### src/rtl/m_vmem_line_draw.sv
// m_vmem_line_draw: Bresenham line engine feeding the 256x256 vmem.
// Accepts one line command over valid/ready and emits one {y,x}-addressed
// write per clock until the end point is reached, then pulses done.
// Optional feature macro: LINE_CLIP_EN (suppress writes for pixels with
// x >= SCREEN_W or y >= SCREEN_H while keeping the cycle timing).
module m_vmem_line_draw #(
    parameter int SCREEN_W = 240,
    parameter int SCREEN_H = 240
) (
    input  logic        w_clk,
    input  logic        w_rst,
    input  logic        cmd_valid,
    output logic        cmd_ready,
    input  logic [7:0]  cmd_x0,
    input  logic [7:0]  cmd_y0,
    input  logic [7:0]  cmd_x1,
    input  logic [7:0]  cmd_y1,
    input  logic [15:0] cmd_color,
    output logic        vm_we,
    output logic [15:0] vm_wadr,
    output logic [15:0] vm_wdata,
    output logic        busy,
    output logic        done
);

    localparam logic [1:0] ST_IDLE  = 2'd0;
    localparam logic [1:0] ST_SETUP = 2'd1;
    localparam logic [1:0] ST_DRAW  = 2'd2;
    localparam logic [1:0] ST_DONE  = 2'd3;

    logic [1:0]         state;
    logic [7:0]         x0_q;
    logic [7:0]         y0_q;
    logic [7:0]         x1_q;
    logic [7:0]         y1_q;
    logic [15:0]        color_q;
    logic [8:0]         dx;
    logic signed [9:0]  dy;
    logic signed [9:0]  err;
    logic               sx_pos;
    logic               sy_pos;
    logic [7:0]         cur_x;
    logic [7:0]         cur_y;

    logic [7:0]         abs_x;
    logic [7:0]         abs_y;
    logic signed [10:0] e2;
    logic               step_x;
    logic               step_y;
    logic               last_pix;
    logic signed [11:0] err_next;

    // Bresenham step decision and error update for the current pixel
    always_comb begin
        abs_x    = (x1_q >= x0_q) ? (x1_q - x0_q) : (x0_q - x1_q);
        abs_y    = (y1_q >= y0_q) ? (y1_q - y0_q) : (y0_q - y1_q);
        e2       = $signed({err, 1'b0});
        step_x   = (e2 >= $signed({dy[9], dy}));
        step_y   = (e2 <= $signed({2'b00, dx}));
        last_pix = (cur_x == x1_q) && (cur_y == y1_q);
        err_next = $signed({{2{err[9]}}, err})
                 + (step_x ? $signed({{2{dy[9]}}, dy}) : 12'sd0)
                 + (step_y ? $signed({3'b000, dx})     : 12'sd0);
    end

`ifdef LINE_CLIP_EN
    logic on_screen;

    // A pixel is visible only inside the SCREEN_W x SCREEN_H window
    always_comb begin
        on_screen = ({24'd0, cur_x} < SCREEN_W) && ({24'd0, cur_y} < SCREEN_H);
    end
`endif

    // Command acceptance, setup, pixel walk and done pulse
    always_ff @(posedge w_clk) begin
        if (w_rst) begin
            state     <= ST_IDLE;
            cmd_ready <= 1'b1;
            vm_we     <= 1'b0;
            vm_wadr   <= 16'd0;
            vm_wdata  <= 16'd0;
            busy      <= 1'b0;
            done      <= 1'b0;
            x0_q      <= 8'd0;
            y0_q      <= 8'd0;
            x1_q      <= 8'd0;
            y1_q      <= 8'd0;
            color_q   <= 16'd0;
            dx        <= 9'd0;
            dy        <= 10'sd0;
            err       <= 10'sd0;
            sx_pos    <= 1'b0;
            sy_pos    <= 1'b0;
            cur_x     <= 8'd0;
            cur_y     <= 8'd0;
        end else begin
            done  <= 1'b0;
            vm_we <= 1'b0;
            case (state)
                ST_IDLE: begin
                    if (cmd_valid && cmd_ready) begin
                        x0_q      <= cmd_x0;
                        y0_q      <= cmd_y0;
                        x1_q      <= cmd_x1;
                        y1_q      <= cmd_y1;
                        color_q   <= cmd_color;
                        cmd_ready <= 1'b0;
                        busy      <= 1'b1;
                        state     <= ST_SETUP;
                    end
                end
                ST_SETUP: begin
                    dx     <= {1'b0, abs_x};
                    dy     <= 10'sd0 - $signed({2'b00, abs_y});
                    err    <= $signed({2'b00, abs_x}) - $signed({2'b00, abs_y});
                    sx_pos <= (x1_q >= x0_q);
                    sy_pos <= (y1_q >= y0_q);
                    cur_x  <= x0_q;
                    cur_y  <= y0_q;
                    state  <= ST_DRAW;
                end
                ST_DRAW: begin
`ifdef LINE_CLIP_EN
                    vm_we <= on_screen;
`else
                    vm_we <= 1'b1;
`endif
                    vm_wadr  <= {cur_y, cur_x};
                    vm_wdata <= color_q;
                    if (last_pix) begin
                        state <= ST_DONE;
                    end else begin
                        if (step_x) begin
                            cur_x <= sx_pos ? (cur_x + 8'd1) : (cur_x - 8'd1);
                        end
                        if (step_y) begin
                            cur_y <= sy_pos ? (cur_y + 8'd1) : (cur_y - 8'd1);
                        end
                        err <= err_next[9:0];
                    end
                end
                default: begin
                    done      <= 1'b1;
                    busy      <= 1'b0;
                    cmd_ready <= 1'b1;
                    state     <= ST_IDLE;
                end
            endcase
        end
    end

endmodule

### config.mk
export PLATFORM = asap7
export DESIGN_NAME = m_vmem_line_draw
export DESIGN_NICKNAME = d
export VERILOG_FILES = /design/src/rtl/m_vmem_line_draw.sv
export SDC_FILE = /design/constraint.sdc
export NUM_CORES = 1
export LEC_CHECK = 0
export BUFFER_PORTS_ARGS = -buffer_cell BUFx4_ASAP7_75t_R
export CAP_MARGIN = 20
export CORE_ASPECT_RATIO = 1.4
export CORE_MARGIN = 1
export CORE_UTILIZATION = 55
export CORNER = BC
export DETAILED_ROUTE_END_ITERATION = 16
export GPL_TIMING_DRIVEN = 0
export MAX_ROUTING_LAYER = M5
export PLACE_DENSITY_LB_ADDON = 0.3
export SETUP_SLACK_MARGIN = 2.0
export SYNTH_ARGS = -nofsm -noshare
export SYNTH_HDL_FRONTEND = slang
export SYNTH_SLANG_ARGS = --single-unit
export TNS_END_PERCENT = 5
### constraint.sdc
# times in ps, capacitances in fF
create_clock -name w_clk -period 490 [get_ports w_clk]
set_clock_uncertainty 10 [all_clocks]
set_input_delay 73.5 -clock w_clk [delete_from_list [all_inputs] [get_ports w_clk]]
set_output_delay 73.5 -clock w_clk [all_outputs]
set_load 3 [all_outputs]
==> results of run 1 <==
-- logic make-up after synthesis --
kind of cell             share of synthesized area [%]
AO/OA/AOI/OAI                                     29.4
adder cells (fa/ha/maj)                           5.82
XOR/XNOR                                          6.40
AND/OR/NAND/NOR                                   21.6
buffers and inverters                             7.63
flip-flops                                        29.2
-- worst max-delay path, stage by stage (launching register included) --
cell and delay, ps:
DFFHQNx1 40, INVx1 10, OA211x2 28, OA31x2 18
MAJx2 20, MAJx2 20, MAJx2 20, MAJx2 19
OA21x2 25, OR2x2 21, FAx1 45, AND2x2 24
FAx1 17, INVx1 13, MAJx2 22, MAJx2 21
MAJx2 21, MAJx2 22, MAJx2 21, MAJx2 20
XOR2x2 24, AND2x2 15, OA31x2 18
-- final cells by class --
class                      instances  area, um2  share of cell area [%]
inverter                         119       5.29                    3.52
multi-input combinational        722       82.6                    55.0
sequential                       131       38.3                    25.5
clock buffer                      29       5.86                    3.90
tap                              134       3.91                    2.60
clock inverter                     2      0.219                   0.146
buffer                            60       4.64                    3.09
timing repair buffer              94       9.46                    6.30
-- power by group --
part | leakage, nW | internal (mW) | switching (mW)
Sequential | 21.5 | 0.507 | 0.0654
Combinational | 74.9 | 0.667 | 0.644
Clock | 5.75 | 0.336 | 0.170
Total | 102 | 1.51 | 0.880
-- cells in the mapped netlist, types with 4 or more instances --
master      n
AOI221x1    7
OA211x2   114
AO22x1     14
BUFx2      55
OR3x1      27
AOI211x1   11
DFFHQNx1  131
OAI21x1     9
FAx1       18
AO32x1      7
AND5x1      5
NOR2x1     15
AO21x1     56
OR2x2      24
AND2x2     47
OR4x1      13
XNOR2x2    34
XOR2x2     16
AND3x1     24
OR5x1       4
AOI21x1    15
AO221x1    12
MAJx2      30
OA31x2      8
NAND3x1     4
INVx1     116
OA21x2     36
NAND2x1   137
AO31x2      8
AND4x1      9
-- layer usage --
| metal | GRT usage (%) | part of all wire (%) |
|---|---|---|
| M2 | 24.3 | 32 |
| M3 | 30.3 | 56 |
| M4 | 3.14 | 8.3 |
| M5 | 4.05 | 4.0 |
| M6 | - | 0 |
| M7 | - | 0 |
-- what timing repair did --
| item | in CTS | in global routing |
|---|---|---|
| setup endpoints to repair | 3 | 6 |
| setup buffers | 9 | 0 |
| pin swaps | 6 | 1 |
| resized for setup | 1 | 6 |
-- state kept, by name, indices dropped and copies added, names as in the netlist --
name	cells
dx	8
sy_pos	1
sx_pos	1
err	10
cur_x	8
y1_q	8
dy	9
state	2
done	1
cur_y	8
vm_we	1
x0_q	8
cmd_ready	1
vm_wadr	16
color_q	16
x1_q	8
busy	1
y0_q	8
vm_wdata	16
-- cells in the final DEF, fill, tap and decap left out, types with 7 or more instances in the layout --
master,count
AND4x1,9
FAx1,18
NAND2x1,137
AO31x2,8
OA21x2,36
AO22x1,14
AOI221x1,7
XNOR2x2,34
XOR2x2,16
BUFx3,12
OA31x2,8
OR2x2,24
OR4x1,13
AND3x1,24
AND2x2,47
BUFx10,16
AO32x1,7
AO21x1,56
AO221x1,12
AOI211x1,11
INVx1,114
DFFHQNx1,126
AOI21x1,15
NOR2x1,15
OAI21x1,9
BUFx2,57
MAJx2,30
OR3x1,27
OA211x2,114
BUFx4,86
-- worst paths after layout --
kind          start      to  slack (ps)  cells past startpoint
min           w_rst   dx[0]          22                      2
max          err[0]  err[9]         -40                     22
min reg2reg   dy[5]   dy[5]          36                      1
max reg2reg  err[0]  err[9]         -40                     22
==> run_results.csv, run 1 <==
group,metric,value,unit
status,status,"complete, but fails checks",
status,violations,"setup timing",
routing,first_pass_iters,5,
setup_path,path_max_fanout,8,
power,worst_ir_drop_vdd,3.90,mV
sta,fmax,1.89,GHz
cells_and_area,diodes,0,
clocking,htree_levels,4,
sta,setup_tns,-61.8,ps
sta,grt_setup_unrepaired,"true",
clocking,clkLatencyLatePin,66,ps
sta,finalHoldViolations,0,
sta,tightest_slew,81.2,ps
setup_path,endpoint_kind,"flip-flop",
setup_path,critPathKind,"reg -> reg",
placement,dp_cells,1252,
routing,ant_nets,0,
sta,fin_hold_ws,22.1,ps
floorplan,dieWidth,15.0,um
clocking,cts_buffers,17,
flow_run,max_cap_viol_count,0,
synth,synth.distinct_cells,44,
clocking,cts-root-buf,"BUFx4",
global_route,grtUsageTotal,16.8,%
clocking,cts_sinks,131,
synth,ys_ff_latch,131,
floorplan,die_area,304,um2
sta,fin_crit_sh,108,%
routing,wl_m2,1030,um
routing,wl_per_cell,2.50,um
power,p_leak,102,nW
placement,port_buffers,85,
power,report.power.total,2.39,mW
clocking,path_clk_slew,12,ps
synth,async_flop_share,0,%
synth,synthFlopType,"DFFHQNx1",
routing,avgViaCountPerCell,7.74,
routing,vias,9993,
setup_path,arrival,573,ps
synth,synth_largest_area_cell,"DFFHQNx1",
routing,dr.first_iter.drc_count,189,
sta,period_needed,530,ps
sta,maxSlewViolCount,0,
routing,drt_wl_total,3220,um
synth,ys_warn_count,1,
global_route,grt_max_degree,17,
placement,globalplace.congestion,0.709,
routing,drcViolationCount,0,
setup_path,start_kind,"flip-flop",
clocking,cts_tree,"built",
cells_and_area,area_growth_syn_to_layout,14.9,%
clocking,ctsHoldBuffers,0,
min_path,hold_path_class,"in -> reg",
synth,synthCells,1033,
synth,yosysSeqAreaShare,29.2,%
global_route,grt_overflow,0,
placement,post_dp_cell_area,143,um2
sta,finalWorstSetupSlack,-40.3,ps
sta,finalSetupViolations,2,
floorplan,start_util,55.8,%
cells_and_area,num-fill-cells,1224,
routing,wl_m3,1800,um
synth,synth_top_cell_area_share,29.2,%
floorplan,design.core.area,234,um2
setup_path,cp.required,533,ps
placement,dp_hpwl,2580,um
synth,synth_nets,1102,
floorplan,num_rows,67,
cells_and_area,final_cell_area,150,um2
synth,syn_area_per_cell,0.127,um2
routing,m4WireLength,266,um
cells_and_area,fin_nets,1214,
clocking,cts_max_path_buffers,2,
cells_and_area,final_cells,1291,
global_route,grt_first_pass_wirelength,4900,um
placement,dp_slack,-72.7,ps
cells_and_area,final_util,64.1,%
floorplan,die_h,20.2,um
synth,syn_area,131,um2
synth,ys_top_cells_by_area,"DFFHQNx1 29%, OA211x2 10%, NAND2x1 9.2%",
global_route,grt_pass1_vias,9347,
cells_and_area,drive_above_1_share,45.1,%
floorplan,io_pins,87,
sta,slew-limit-headroom,74.6,%
power,powerDensity,15900,nW/um2
No activity file was read; power rests on OpenSTA's default activity.
==> run 2: changes to the inputs <==
- CORE_UTILIZATION: 55 -> 60
- clock period: 490 -> 656 ps (I/O delays scaled with it)
==> run_results.csv, run 2 (synthesis results as in run 1) <==
group,metric,value,unit
cells_and_area,reg.largest.list,"color_q: 16 flops, vm_wadr: 16 flops, vm_wdata: 16 flops",
floorplan,io_pins,87,
routing,ant_nets,0,
cells_and_area,fin_nets,1206,
cells_and_area,final_cells,1278,
global_route,grt_pass1_vias,9282,
placement,dp_cells,1246,
floorplan,dieWidth,14.5,um
clocking,clkLatencyLatePin,64,ps
sta,finalSetupViolations,0,
placement,port_buffers,85,
min_path,hold_path_class,"reg -> reg",
cells_and_area,area_growth_syn_to_layout,13.6,%
clocking,cts_max_path_buffers,2,
cells_and_area,final_cell_area,148,um2
clocking,htree_levels,4,
clocking,cts_buffers,17,
placement,globalplace.congestion,0.724,
global_route,grt_first_pass_wirelength,4820,um
sta,maxSlewViolCount,0,
clocking,cts_sinks,131,
routing,drt_wl_total,3160,um
setup_path,endpoint_kind,"flip-flop",
power,powerDensity,11600,nW/um2
floorplan,start_util,60.9,%
setup_path,r2r.worst_path.cells,22,
cells_and_area,diodes,0,
global_route,grt_overflow,0,
placement,dp_hpwl,2540,um
floorplan,die_h,19.5,um
sta,tightest_slew,81.5,ps
clocking,post_cts.repair.setup_buffers,0,
sta,fmax,1.76,GHz
clocking,path_clk_slew,12,ps
routing,wl_per_cell,2.47,um
power,worst_ir_drop_vdd,3.01,mV
global_route,grtUsageTotal,17.7,%
floorplan,die_area,282,um2
placement,post_dp_cell_area,143,um2
floorplan,design.core.area,215,um2
cells_and_area,layout.cells.most_common_list,"137 x NAND2x1, 131 x DFFHQNx1, 116 x INVx1, 114 x OA211x2, 86 x BUFx4",
clocking,ctsResizeCount,0,
cells_and_area,drive_above_1_share,44.2,%
cells_and_area,final_util,69.2,%
clocking,cts-root-buf,"BUFx4",
sta,setup_tns,0,ps
routing,first_pass_iters,4,
clocking,ctsHoldBuffers,0,
sta,fin_crit_sh,86.7,%
floorplan,num_rows,64,
sta,grt_setup_unrepaired,"false",
setup_path,start_kind,"flip-flop",
setup_path,path_max_fanout,10,
min_path,holdPathStages,1,
setup_path,critPathKind,"reg -> reg",
global_route,grt_max_degree,17,
sta,slew-limit-headroom,74.5,%
routing,dr.first_iter.drc_count,260,
sta,finalHoldViolations,0,
flow_run,max_cap_viol_count,0,
cells_and_area,final_common_cell,"NAND2x1",
setup_path,cp.required,700,ps
routing,vias,9926,
sta,period_needed,569,ps
power,p_leak,99.9,nW
status,status,"finished, final reports clean",
routing,drcViolationCount,0,
setup_path,arrival,613,ps
routing,avgViaCountPerCell,7.77,
clocking,cts_tree,"built",
[run 2: cell types whose count changed in the layout (fill, tap and decap cells not counted), sizes merged]
| cell | change |
|---|---|
| INV | +6 |
| BUF | -14 |
| CKINVDC | +1 |
[run 2: report_power, final]
group          leakage (nW)  internal (mW)  switching, mW
sequential             21.3          0.378         0.0496
clock                  4.62          0.188          0.137
combinational          74.0          0.492          0.476
total                  99.9           1.06          0.662
[run 2: worst paths after layout]
kind	startpoint	end	slack [ps]
hold reg to reg	dy[5]	dy[5]	36
setup / recovery	err[1]	err[9]	87
hold / removal	dy[5]	dy[5]	36
setup reg to reg	err[1]	err[9]	87
[run 2: per-stage QoR]
stage          setup WS [ps]  power (mW)  hold slack (ps)
2_1_floorplan            113        1.27             32.0
3_3_place_gp            88.3        1.39             34.8
3_5_place_dp            87.7        1.39             35.1
4_1_cts                 90.0        1.71             35.6
5_1_grt                 71.2        1.76             38.8
6_report                87.1        1.72             35.9
[run 2: worst max-delay path: stages, from the launching register on]
cell	delay, ps
DFFHQNx1	45
INVx1	15
OA211x2	26
OA31x2	19
MAJx2	21
MAJx2	20
MAJx2	20
MAJx2	19
OA21x2	16
BUFx2	23
OR2x2	23
FAx1	63
FAx1	32
INVx1	15
MAJx2	23
MAJx2	22
MAJx2	21
MAJx2	22
MAJx2	21
MAJx2	20
XOR2x2	24
AND2x2	15
OA31x2	18
[run 2: cell type report]
type / instances / area (um2)
multi-input cells: 722 / 82.6
clock inverters: 9 / 1.02
fillers: 1124 / 66.1
plain buffers: 61 / 4.71
well taps: 128 / 3.73
clock buffers: 23 / 4.30
inverters: 119 / 5.26
flip-flops and latches: 131 / 38.2
repair buffers: 85 / 8.68
[run 2: routing by layer]
metal  vias to the layer above  wire length (um)  global-route usage, %
M1                        3792                 -                      -
M2                        5417               977                   25.5
M3                         621              1740                   31.2
M4                          96               286                   3.69
M5                           0               157                   5.14
M6                           0                 0                      -
M7                           -                 0                      -
